## config.mk

```make
export PLATFORM = ihp-sg13g2
export DESIGN_NAME = mish_toggle_monitor_flat
export DESIGN_NICKNAME = d
export VERILOG_FILES = /design/src/rtl/mish_toggle_monitor_if.sv /design/src/rtl/mish_toggle_monitor.sv /design/src/flat_wrapper.sv
export SDC_FILE = /design/constraint.sdc
export NUM_CORES = 1
export LEC_CHECK = 0
export ABC_AREA = 1
export BUFFER_PORTS_ARGS = -buffer_cell sg13g2_buf_2
export CAP_MARGIN = 20
export CORE_MARGIN = 20
export CORE_UTILIZATION = 55
export CTS_BUF_LIST = sg13g2_buf_2 sg13g2_buf_4 sg13g2_buf_8
export DETAILED_ROUTE_END_ITERATION = 16
export PLACE_DENSITY = 0.86
export SKIP_CTS_REPAIR_TIMING = 1
export SYNTH_ARGS = -nofsm -noshare
export SYNTH_HDL_FRONTEND = slang
export SYNTH_SLANG_ARGS = --single-unit
```

## constraint.sdc

```tcl
create_clock -name clk -period 2.5 [get_ports clk]
set_input_delay 0.125 -clock clk [delete_from_list [all_inputs] [get_ports clk]]
set_output_delay 0.125 -clock clk [all_outputs]
set_load 0.005 [all_outputs]
```

## src/rtl/mish_toggle_monitor_if.sv

```systemverilog
// rtl/mish_toggle_monitor_if.sv - sample input and report handshake bundle for mish_toggle_monitor
interface mish_toggle_monitor_if #(
    parameter int WIDTH = 43,
    parameter int CNT_W = 16
);
    localparam int HD_W = $clog2(WIDTH + 1);

    logic             in_valid;
    logic [WIDTH-1:0] in_data;
    logic             rpt_valid;
    logic             rpt_ready;
    logic [CNT_W-1:0] rpt_toggles;
    logic [HD_W-1:0]  rpt_max_hd;
    logic             rpt_sat;

    modport master (
        output in_valid, in_data, rpt_ready,
        input  rpt_valid, rpt_toggles, rpt_max_hd, rpt_sat
    );

    modport slave (
        input  in_valid, in_data, rpt_ready,
        output rpt_valid, rpt_toggles, rpt_max_hd, rpt_sat
    );
endinterface

```

## src/rtl/mish_toggle_monitor.sv

```systemverilog
// rtl/mish_toggle_monitor.sv - Hamming-distance switching activity monitor with windowed reports
module mish_toggle_monitor #(
    parameter int WIDTH  = 43,
    parameter int WINDOW = 256,
    parameter int CNT_W  = 16
) (
    input  logic                  clk,
    input  logic                  rst_n,
    input  logic                  clear,
    mish_toggle_monitor_if.slave  bus,
    output logic                  overrun,
    output logic                  busy
);
    localparam int HD_W = $clog2(WIDTH + 1);
    localparam logic [CNT_W-1:0] CNT_MAX = '1;
    localparam logic [CNT_W-1:0] WIN_C   = CNT_W'(WINDOW);

    typedef enum logic {IDLE, RUN} state_t;
    state_t state, state_nx;

    logic [WIDTH-1:0] in_q, prev;
    logic             in_v_q, in_run_q;
    logic [HD_W-1:0]  hd_q, max_q, hd_nx, max_nx;
    logic             hd_v_q;
    logic [CNT_W-1:0] acc, tcnt, acc_nx, tcnt_nx;
    logic [CNT_W:0]   acc_sum;
    logic             sat_acc, sat_nx, win_close;
    logic             rpt_valid, rpt_sat;
    logic [CNT_W-1:0] rpt_toggles;
    logic [HD_W-1:0]  rpt_max_hd;

    function automatic logic [HD_W-1:0] popcount(input logic [WIDTH-1:0] v);
        logic [HD_W-1:0] n;
        n = '0;
        for (int i = 0; i < WIDTH; i++) begin
            n = n + HD_W'(v[i]);
        end
        return n;
    endfunction

    always_comb begin
        state_nx = state;
        if (clear) begin
            state_nx = IDLE;
        end else if (state == IDLE && bus.in_valid) begin
            state_nx = RUN;
        end
    end

    always_ff @(posedge clk or negedge rst_n) begin
        if (!rst_n) begin
            state <= IDLE;
        end else begin
            state <= state_nx;
        end
    end

    // The add is one bit wider than the accumulator so the carry flags the clamp.
    always_comb begin
        hd_nx     = popcount(in_q ^ prev);
        acc_sum   = {1'b0, acc} + {{(CNT_W + 1 - HD_W){1'b0}}, hd_q};
        acc_nx    = acc_sum[CNT_W] ? CNT_MAX : acc_sum[CNT_W-1:0];
        sat_nx    = sat_acc | acc_sum[CNT_W];
        max_nx    = (hd_q > max_q) ? hd_q : max_q;
        tcnt_nx   = tcnt + CNT_W'(1);
        win_close = hd_v_q && (tcnt_nx == WIN_C);
    end

    always_ff @(posedge clk or negedge rst_n) begin
        if (!rst_n) begin
            in_q        <= '0;
            in_v_q      <= 1'b0;
            in_run_q    <= 1'b0;
            prev        <= '0;
            hd_q        <= '0;
            hd_v_q      <= 1'b0;
            acc         <= '0;
            max_q       <= '0;
            sat_acc     <= 1'b0;
            tcnt        <= '0;
            rpt_valid   <= 1'b0;
            rpt_toggles <= '0;
            rpt_max_hd  <= '0;
            rpt_sat     <= 1'b0;
            overrun     <= 1'b0;
        end else if (clear) begin
            in_q        <= '0;
            in_v_q      <= 1'b0;
            in_run_q    <= 1'b0;
            prev        <= '0;
            hd_q        <= '0;
            hd_v_q      <= 1'b0;
            acc         <= '0;
            max_q       <= '0;
            sat_acc     <= 1'b0;
            tcnt        <= '0;
            rpt_valid   <= 1'b0;
            rpt_toggles <= '0;
            rpt_max_hd  <= '0;
            rpt_sat     <= 1'b0;
            overrun     <= 1'b0;
        end else begin
            in_v_q   <= bus.in_valid;
            in_run_q <= (state == RUN);
            if (bus.in_valid) begin
                in_q <= bus.in_data;
            end

            // The priming sample only seeds prev; later ones also yield a distance.
            hd_v_q <= in_v_q && in_run_q;
            if (in_v_q) begin
                prev <= in_q;
                if (in_run_q) begin
                    hd_q <= hd_nx;
                end
            end

            if (rpt_valid && bus.rpt_ready) begin
                rpt_valid <= 1'b0;
            end

            if (hd_v_q) begin
                if (win_close) begin
                    acc     <= '0;
                    max_q   <= '0;
                    sat_acc <= 1'b0;
                    tcnt    <= '0;
                    // A report being taken this very edge frees the slot for the new one.
                    if (!rpt_valid || bus.rpt_ready) begin
                        rpt_valid   <= 1'b1;
                        rpt_toggles <= acc_nx;
                        rpt_max_hd  <= max_nx;
                        rpt_sat     <= sat_nx;
                    end else begin
                        overrun <= 1'b1;
                    end
                end else begin
                    acc     <= acc_nx;
                    max_q   <= max_nx;
                    sat_acc <= sat_nx;
                    tcnt    <= tcnt_nx;
                end
            end
        end
    end

    assign busy            = (state != IDLE);
    assign bus.rpt_valid   = rpt_valid;
    assign bus.rpt_toggles = rpt_toggles;
    assign bus.rpt_max_hd  = rpt_max_hd;
    assign bus.rpt_sat     = rpt_sat;
endmodule

```

## src/flat_wrapper.sv

```systemverilog
// flat-port wrapper written by rule: the top's interface ports become plain ports
module mish_toggle_monitor_flat 
#(
    parameter int WIDTH  = 43,
    parameter int WINDOW = 256,
    parameter int CNT_W  = 16
)
  (clk, rst_n, clear, overrun, busy, bus_in_valid, bus_in_data, bus_rpt_ready, bus_rpt_valid, bus_rpt_toggles, bus_rpt_max_hd, bus_rpt_sat);
  mish_toggle_monitor_if #(.WIDTH(WIDTH), .CNT_W(CNT_W)) bus_i ();
  input  logic clk;
  input  logic rst_n;
  input  logic clear;
  output logic overrun;
  output logic busy;
  input wire logic [$bits(bus_i.in_valid)-1:0] bus_in_valid;
  input wire logic [$bits(bus_i.in_data)-1:0] bus_in_data;
  input wire logic [$bits(bus_i.rpt_ready)-1:0] bus_rpt_ready;
  output wire logic [$bits(bus_i.rpt_valid)-1:0] bus_rpt_valid;
  output wire logic [$bits(bus_i.rpt_toggles)-1:0] bus_rpt_toggles;
  output wire logic [$bits(bus_i.rpt_max_hd)-1:0] bus_rpt_max_hd;
  output wire logic [$bits(bus_i.rpt_sat)-1:0] bus_rpt_sat;
  assign bus_i.in_valid = bus_in_valid;
  assign bus_i.in_data = bus_in_data;
  assign bus_i.rpt_ready = bus_rpt_ready;
  assign bus_rpt_valid = bus_i.rpt_valid;
  assign bus_rpt_toggles = bus_i.rpt_toggles;
  assign bus_rpt_max_hd = bus_i.rpt_max_hd;
  assign bus_rpt_sat = bus_i.rpt_sat;
  mish_toggle_monitor #(.WIDTH(WIDTH), .WINDOW(WINDOW), .CNT_W(CNT_W)) u_core (.clk(clk), .rst_n(rst_n), .clear(clear), .bus(bus_i), .overrun(overrun), .busy(busy));
endmodule
```

==> results.cfg, run 1 <==
[cells_and_area]
diodes = 0
finish.utilization_pct = 70.2
area_delta_synth_final_pct = 24.5
n_fill_cell = 1246
register_area_um2 = 7840
final_cell_area_um2 = 19800
final_common_cell = buf_1
drive_above_1_share_pct = 11.4
layout.nets = 1511
final_cell_mix = buf_1 (208), nand2_1 (207), inv_1 (198)
multi_input_area_um2 = 6780

[clock_tree]
cts_tree = done
cts_buffers = 49
clockBufferDepth = 3
clkTransAtPathRegs_ps = 30
root_buffer = buf_8
htree_num_levels = 5
cts.sink_count = 160
clk_latency_ps = 300

[floorplanning]
taps = 0
io_pins = 74
die_w_um = 210
die_y_um = 210
initial_core_util_pct = 56.4
core.rowCount = 44
core_area_um2 = 28200
die_area_um2 = 44100

[run_status]
outcome = complete, but fails checks
violations = fanout limit, setup timing

[drt]
route.detailed.wl_per_inst_um = 21.6
drtIter0Drc = 407
wirelength_mm = 31.6
vias_per_cell = 5.68
vias = 8303
postRouteAntennaNets = 0
dr.pass1.iters = 4
drc = 0

[sta]
slew_headroom_pct = 80.7
post-route-min-period_ps = 3150
finalSetupViolations = 6
rsz0062_at_grt = true
drv_fanout = 1
hold_slack_ps = 12.8
hold_viol = 0
min_period_over_period_pct = 126
slew_violations = 0
worstMarginPinSlew_ps = 483
max_freq_mhz = 317
fin_skew_ps = 8.35
setup_slack_ps = -653

[power_and_ir_drop]
p_int_mw = 5.94
ir_drop_v = 0.0162
power.switching_mw = 2.01
power.share.clock_pct = 27.7
finalPower_mw = 7.95
p_leak_nw = 670
p_sw_share_pct = 25.3
power.density_nw_per_um2 = 402
p_seq_share_pct = 45.7
p_comb_share_pct = 26.5

[synth]
syn_avg_cell_area_um2 = 14.2
ys_seq_elements = 160
yosys-top-cells-area = dfrbpq_1 (49%), nand2_1 (9.8%), o21ai_1 (8.7%)
yosysTopAreaCell = dfrbpq_1
synthesis.nets = 1167
syn_area_um2 = 15900
ys_seq_area_share_pct = 49.3
yosysWarnings = 1
synth_cells = 1119
yosysTopAreaCellShare_pct = 49.3
ys_types = 25

[job]
maxCapViolCount = 0

[critical_path]
cpPeakStageDelay_ps = 220
critPathMaxFanout = 3
arrival_ps = 3330
worstSetupPathType = flop to flop
cpMostUsedCell = nand2_2
crit_required_ps = 2680
worstSetupStartpointType = flop
cp-end-kind = flop
crit_path_top_delay_cell = xor2_1

[global_routing]
grt_usage_pct = 9.01
grt_pass1_wl_mm = 47.8
grt_pass1_vias = 7827
grt_max_degree = 17
grt_overflow = 0
antenna_found_initial = 0

[placed_design]
place.gp.congestion = 0.527
place_ws_ps = -523
hpwlAfterDp_mm = 22.7
placed_cell_area_um2 = 17800
io_buffer_count = 73

[worst_hold_path]
hp-class = input pin to flop
## cell type report
| cell class | instances | share of cell area (%) |
|---|---|---|
| Inverter | 202 | 5.61 |
| Multi-Input combinational cell | 725 | 34.3 |
| Sequential cell | 160 | 39.6 |
| Clock buffer | 49 | 5.84 |
| Timing Repair Buffer | 325 | 14.6 |
## power groups by stage
stage / Clock, mW / Sequential, mW / Combinational, mW
after floorplan: 0 / 3.65 / 1.29
after global placement: 0 / 3.66 / 1.83
after detailed placement: 0 / 3.66 / 1.93
after CTS: 2.21 / 3.63 / 1.94
after global routing: 2.33 / 3.64 / 2.32
final: 2.21 / 3.64 / 2.11
## state kept, by name, indices dropped and copies added (netlist names)
register	flops
u_core.bus.rpt_valid	1
u_core.bus.rpt_toggles	16
u_core.busy	1
u_core.in_v_q	1
u_core.prev	43
u_core.tcnt	16
u_core.max_q	6
u_core.in_run_q	1
u_core.sat_acc	1
u_core.in_q	43
u_core.bus.rpt_max_hd	6
u_core.acc	16
u_core.bus.rpt_sat	1
u_core.hd_q	6
u_core.overrun	1
u_core.hd_v_q	1
## cells in the mapped netlist, drive strengths merged
master / instances
xor2: 43
and3: 1
nand4: 3
a21oi: 53
dfrbpq: 160
nand2: 229
inv: 202
a22oi: 4
nand3: 57
a221oi: 1
buf: 32
nor2b: 11
nor4: 3
a21o: 4
nor3: 14
nand3b: 2
and2: 5
nand2b: 16
xnor2: 60
nor2: 66
o21ai: 153
## worst paths after layout
path | slack (ps) | cells after the start | start | to
max in group asynchronous | 1610 | 4 | rst_n | u_core.in_q[14]
min in group asynchronous | 80 | 1 | rst_n | u_core.max_q[0]
setup reg to reg | -650 | 27 | u_core.in_q[30] | u_core.hd_q[5]
hold reg to reg | 290 | 2 | u_core.bus.rpt_toggles[11] | u_core.bus.rpt_toggles[11]
hold / removal | 10 | 3 | bus_in_data[14] | u_core.in_q[14]
setup / recovery | -650 | 27 | u_core.in_q[30] | u_core.hd_q[5]
## kinds of logic (layout without fill, tap and decap cells)
logic type	after synthesis	after routing	synth area share [%]
DFF	160	160	49.3
xor gates and xnor gates	103	103	9.41
AOI/OAI and AO/OA	215	215	12.5
and+or+nand+nor	407	407	20.4
buffers and inverters	234	576	8.39
## stage by stage
stage | setup TNS [ps] | cells
3_5_place_dp | -2500 | 1359
2_1_floorplan | -166 | 1119
6_report | -3380 | 1461
4_1_cts | -2900 | 1408
5_1_grt | -5390 | 1461
3_3_place_gp | -1090 | 1359
## critical path: cells and delay by family (launching register included)
kind                   cells  cell delay (ps)
XOR/XNOR                  10             1720
AND/OR/NAND/NOR           13              730
AO/OA/AOI/OAI              2              270
flip-flops                 1              190
buffers and inverters      2              110
## layer usage
metal | routed length [um] | vias up | GRT usage, % | part of all wire (%)
Metal1 | - | 4323 | - | -
Metal2 | 17600 | 3680 | 23.6 | 56
Metal3 | 12300 | 298 | 13.2 | 39
Metal4 | 1710 | 2 | 0.411 | 5.4
Metal5 | 3 | - | 0 | 0.0095
No activity file was read; power rests on OpenSTA's default activity.
==> inputs of run 2 (changes only) <==
==> constraint.sdc (replaced) <==
create_clock -name clk -period 2.5 [get_ports clk]
set_input_delay 0.625 -clock clk [delete_from_list [all_inputs] [get_ports clk]]
set_output_delay 0.625 -clock clk [all_outputs]
set_load 0.005 [all_outputs]
==> run 2 against run 1 <==
  * The flow still finishes with violations (fanout limit, setup timing)
  * Core utilization fell by 1.5 points
  * Total power rose by 0.43%
  * Clock power barely moved
  * Flip-flop and latch count did not move
  * Sequential share of layout area rose by 0.92 points
  * Via count rose by 0.31%
  * First-iteration DRC count rose by 31%
  * Register-to-register slack got worse by 20 ps
  * Sequential power barely moved
==> results.cfg, run 2 (synthesis gave the netlist of run 1 again) <==
[cells_and_area]
reg_top3 = u_core.in_q x43, u_core.prev x43
area_delta_synth_final_pct = 21.8
final_cell_area_um2 = 19300
final_common_cell = buf_1
diodes = 0
drive_above_1_share_pct = 12.7
final_cell_mix = buf_1 (227), nand2_1 (199), inv_1 (198)
n_fill_cell = 1308
layout.nets = 1496

[floorplanning]
core_area_um2 = 28200
io_pins = 74
core.rowCount = 44
die_y_um = 210
die_w_um = 210
taps = 0
die_area_um2 = 44100
initial_core_util_pct = 56.4

[sta]
finalSetupViolations = 6
drv_fanout = 1
slew_headroom_pct = 87.0
post-route-min-period_ps = 3180
worstMarginPinSlew_ps = 326
min_period_over_period_pct = 127
tns_ps = -3530
fin_skew_ps = 12.4
slew_violations = 0
hold_viol = 0
max_freq_mhz = 315
setup_slack_ps = -676
rsz0062_at_grt = true
hold_slack_ps = 293

[drt]
vias_per_cell = 5.76
wirelength_mm = 31.4
wl_metal3_mm = 12.1
postRouteAntennaNets = 0
wl_metal2_mm = 17.1
vias = 8329
drc = 0
drtIter0Drc = 532
dr_wl_metal4_mm = 2.19
dr.pass1.iters = 5
route.detailed.wl_per_inst_um = 21.7

[clock_tree]
cts_buffers = 49
htree_num_levels = 5
root_buffer = buf_8
clockBufferDepth = 3
clkTransAtPathRegs_ps = 30
cts_tree = done
cts.sink_count = 160
clk_latency_ps = 310

[critical_path]
crit_path_top_delay_cell = dfrbpq_2
r2r_slack_ps = -680
crit_required_ps = 2690
arrival_ps = 3360
critPathMaxFanout = 4
cpPeakStageDelay_ps = 200
worstSetupStartpointType = flop
worstSetupPathType = flop to flop
cpMostUsedCell = nand3_1
rr_startpoint = u_core.prev[0]
cp-end-kind = flop
reg2reg_depth = 33
r2r-end = u_core.hd_q[5]

[job]
maxCapViolCount = 0

[worst_hold_path]
hp-class = flop to flop
worstHoldPathCells = 2
min_to = u_core.bus.rpt_toggles[14]
hp-start = u_core.bus.rpt_toggles[14]

[power_and_ir_drop]
power.density_nw_per_um2 = 413
p_leak_nw = 678
finalPower_mw = 7.99
ir_drop_v = 0.0196

[placed_design]
place.gp.congestion = 0.530
hpwlAfterDp_mm = 23.0
placed_cell_area_um2 = 17900
place_ws_ps = -495
io_buffer_count = 73

[run_status]
outcome = complete, but fails checks
violations = fanout limit, setup timing

[global_routing]
grt_usage_pct = 9.34
grt_overflow = 0
antenna_found_initial = 0
grt_pass1_vias = 7716
grt_pass1_wl_mm = 49.0
grt_max_degree = 17
## run 2: cell types whose count changed in the layout (fill, tap and decap cells not counted), moves of 4 or more
| cell | previous run | this run |
|---|---|---|
| dlygate4sd3_1 | 39 | 0 |
| dfrbpq_2 | 2 | 6 |
| dfrbpq_1 | 158 | 154 |
| nand2_2 | 22 | 30 |
| buf_1 | 208 | 227 |
| nand2_1 | 207 | 199 |
| buf_2 | 75 | 80 |
## run 2: area by class of cell
type | instances | area (um^2) | share of cell area (%)
sequential | 160 | 7850 | 40.6
multi-input combinational | 725 | 6810 | 35.2
timing repair buffer | 310 | 2430 | 12.5
clock buffer | 49 | 1160 | 5.97
inverter | 202 | 1110 | 5.72
## run 2: worst max path at each step
| stage | startpoint | end | slack (ps) |
|---|---|---|---|
| 6_report | u_core.prev[0] | u_core.hd_q[5] | -680 |
| 4_1_cts | u_core.in_q[0] | u_core.hd_q[4] | -520 |
| 3_3_place_gp | u_core.in_q[0] | u_core.hd_q[5] | -280 |
| 2_1_floorplan | u_core.in_q[32] | u_core.hd_q[5] | -90 |
| 3_5_place_dp | u_core.in_q[0] | u_core.hd_q[4] | -500 |
| 5_1_grt | u_core.in_q[0] | u_core.hd_q[5] | -920 |
## run 2: critical path: cells and delay by family, from the launching register on
kind	cells	cell delay, ps
XOR/XNOR	1	150
buffers and inverters	4	400
flip-flops	1	200
AO/OA/AOI/OAI	1	150
AND/OR/NAND/NOR	27	2140
## run 2: layer usage
layer	part of all wire [%]	GRT usage (%)	vias to the layer above
Metal1	-	-	4293
Metal4	7.0	0.180	4
Metal3	39	13.3	375
Metal5	0.14	0	-
Metal2	54	25.3	3657
## run 2: where the power goes
| part | internal [mW] | total [mW] | switching [mW] |
|---|---|---|---|
| Sequential | 3.59 | 3.64 | 0.0480 |
| Clock | 1.43 | 2.21 | 0.775 |
| Combinational | 0.933 | 2.14 | 1.21 |
| Total | 5.95 | 7.99 | 2.03 |
## run 2: metrics by stage
stage                     std cells  utilization, %
after floorplan                1119               -
after global placement         1369            63.4
after detailed placement       1369            63.4
after CTS                      1418            67.5
after global routing           1446            68.7
final                          1446            68.7
==> inputs of run 3 (changes only) <==
CORE_UTILIZATION = 60   (was 55)
PLACE_DENSITY = 0.82   (was 0.86)
clock period = 3.91 ns   (was 2.5 ns; I/O delays follow)
==> run 3 against run 2 <==
  * The run ends with fanout limit unresolved
  * Critical path type unchanged
  * Critical endpoint unchanged
  * Critical path depth fell by 4
  * Sequential power fell by 36%
  * Combinational power fell by 52%
  * Count of clock-buffer cells in the layout did not move
  * Largest power group unchanged
  * Via count fell by 12%
==> results.cfg, run 3 (synthesis gave the netlist of run 1 again) <==
[run_status]
violations = fanout limit
outcome = complete, but fails checks

[power_and_ir_drop]
power.density_nw_per_um2 = 265
finalPower_mw = 4.75
p_leak_nw = 594
ir_drop_v = 0.0102

[global_routing]
grt_pass1_vias = 7213
grt_overflow = 0
antenna_found_initial = 0
grt_max_degree = 17
grt_pass1_wl_mm = 43.7
grt_usage_pct = 8.74

[cells_and_area]
reg_top3 = u_core.in_q x43, u_core.prev x43
drive_above_1_share_pct = 11.2
final_cell_mix = nand2_1 (214), inv_1 (201), dfrbpq_1 (160)
final_common_cell = nand2_1
final_cell_area_um2 = 17900
diodes = 0
area_delta_synth_final_pct = 12.9
layout.nets = 1322

[drt]
dr_wl_metal4_um = 718
drc = 0
vias_per_cell = 5.76
vias = 7324
drtIter0Drc = 393
dr.pass1.iters = 4
wl_metal3_mm = 11.4
wl_metal2_mm = 14.6
wirelength_mm = 26.7
postRouteAntennaNets = 0
route.detailed.wl_per_inst_um = 21.0

[floorplanning]
taps = 0
initial_core_util_pct = 61.7
die_y_um = 203
io_pins = 74
die_w_um = 203
die_area_um2 = 41100
core_area_um2 = 25800
core.rowCount = 42

[worst_hold_path]
hp-class = flop to flop

[critical_path]
crit_path_top_delay_cell = xor2_1
arrival_ps = 3260
r2r_slack_ps = 840
crit_family = XOR/XNOR gates
crit_required_ps = 4100
cp-end-kind = flop
cpPeakStageDelay_ps = 230
path_buf_inv = 1
critPathMaxFanout = 4
cpMostUsedCell = nand2_2
worstSetupPathType = flop to flop
worstSetupStartpointType = flop

[sta]
post-route-min-period_ps = 3070
tns_ps = 0
max_freq_mhz = 325
rsz0062_at_grt = false
slew_headroom_pct = 82.5
slew_violations = 0
min_period_over_period_pct = 78.6
hold_slack_ps = 284
fin_skew_ps = 6.44
worstMarginPinSlew_ps = 438
hold_viol = 0
finalSetupViolations = 0
drv_fanout = 1

[clock_tree]
htree_num_levels = 5
cts.sink_count = 160
clkTransAtPathRegs_ps = 30
root_buffer = buf_8
cts_tree = done
cts_buffers = 49
clockBufferDepth = 3
clk_latency_ps = 300

[placed_design]
hpwlAfterDp_mm = 20.5
place.gp.congestion = 0.531
placed_cell_area_um2 = 16800
io_buffer_count = 73

[job]
maxCapViolCount = 0
==> run 3: cell count changes in the layout (fill, tap and decap cells not counted), sizes merged <==
| cell | change |
|---|---|
| buf | -174 |
==> run 3: area by class of cell <==
cell class / instances / area (um^2)
timing repair buffer: 136 / 1120
clock buffer: 49 / 1160
sequential: 160 / 7840
fill: 1206 / 7820
multi-input combinational: 725 / 6720
inverter: 202 / 1100
==> run 3: worst paths after layout <==
check                                      startpoint                          to  depth (start not counted)
max in group asynchronous                       rst_n  u_core.bus.rpt_toggles[13]                          5
min in group asynchronous                       rst_n             u_core.prev[37]                          1
setup / recovery                      u_core.in_q[30]              u_core.hd_q[5]                         29
hold / removal             u_core.bus.rpt_toggles[14]  u_core.bus.rpt_toggles[14]                          2
hold reg to reg            u_core.bus.rpt_toggles[14]  u_core.bus.rpt_toggles[14]                          2
setup reg to reg                      u_core.in_q[30]              u_core.hd_q[5]                         29
==> run 3: worst register-to-register path: cells and delay by family, from the launching register on <==
family                    cells  stage delay (ps)
and+or+nand+nor              17              970
buffers and inverters         1               60
xor gates and xnor gates      9             1440
AOI/OAI and AO/OA             2              280
DFF                           1              200
==> run 3: per-stage QoR <==
stage / instances / utilization [%] / setup WS, ps
floorplan: 1119 / - / 1280
global route: 1272 / 69.6 / 527
detailed placement: 1223 / 65.1 / 917
CTS: 1272 / 69.6 / 871
global placement: 1223 / 65.1 / 1070
finish: 1272 / 69.6 / 837
==> run 3: where the power goes <==
part	internal (mW)	switching [mW]	total [mW]
registers	2.29	0.0322	2.33
clock network	0.916	0.479	1.39
logic	0.388	0.639	1.03
total	3.60	1.15	4.75
==> run 3: metal layers <==
| metal | global-route usage [%] | vias to the layer above | part of all wire (%) |
|---|---|---|---|
| Metal3 | 13.4 | 157 | 43 |
| Metal5 | 0 | - | 0 |
| Metal4 | 0 | 0 | 2.7 |
| Metal1 | - | 3947 | - |
| Metal2 | 22.6 | 3220 | 55 |
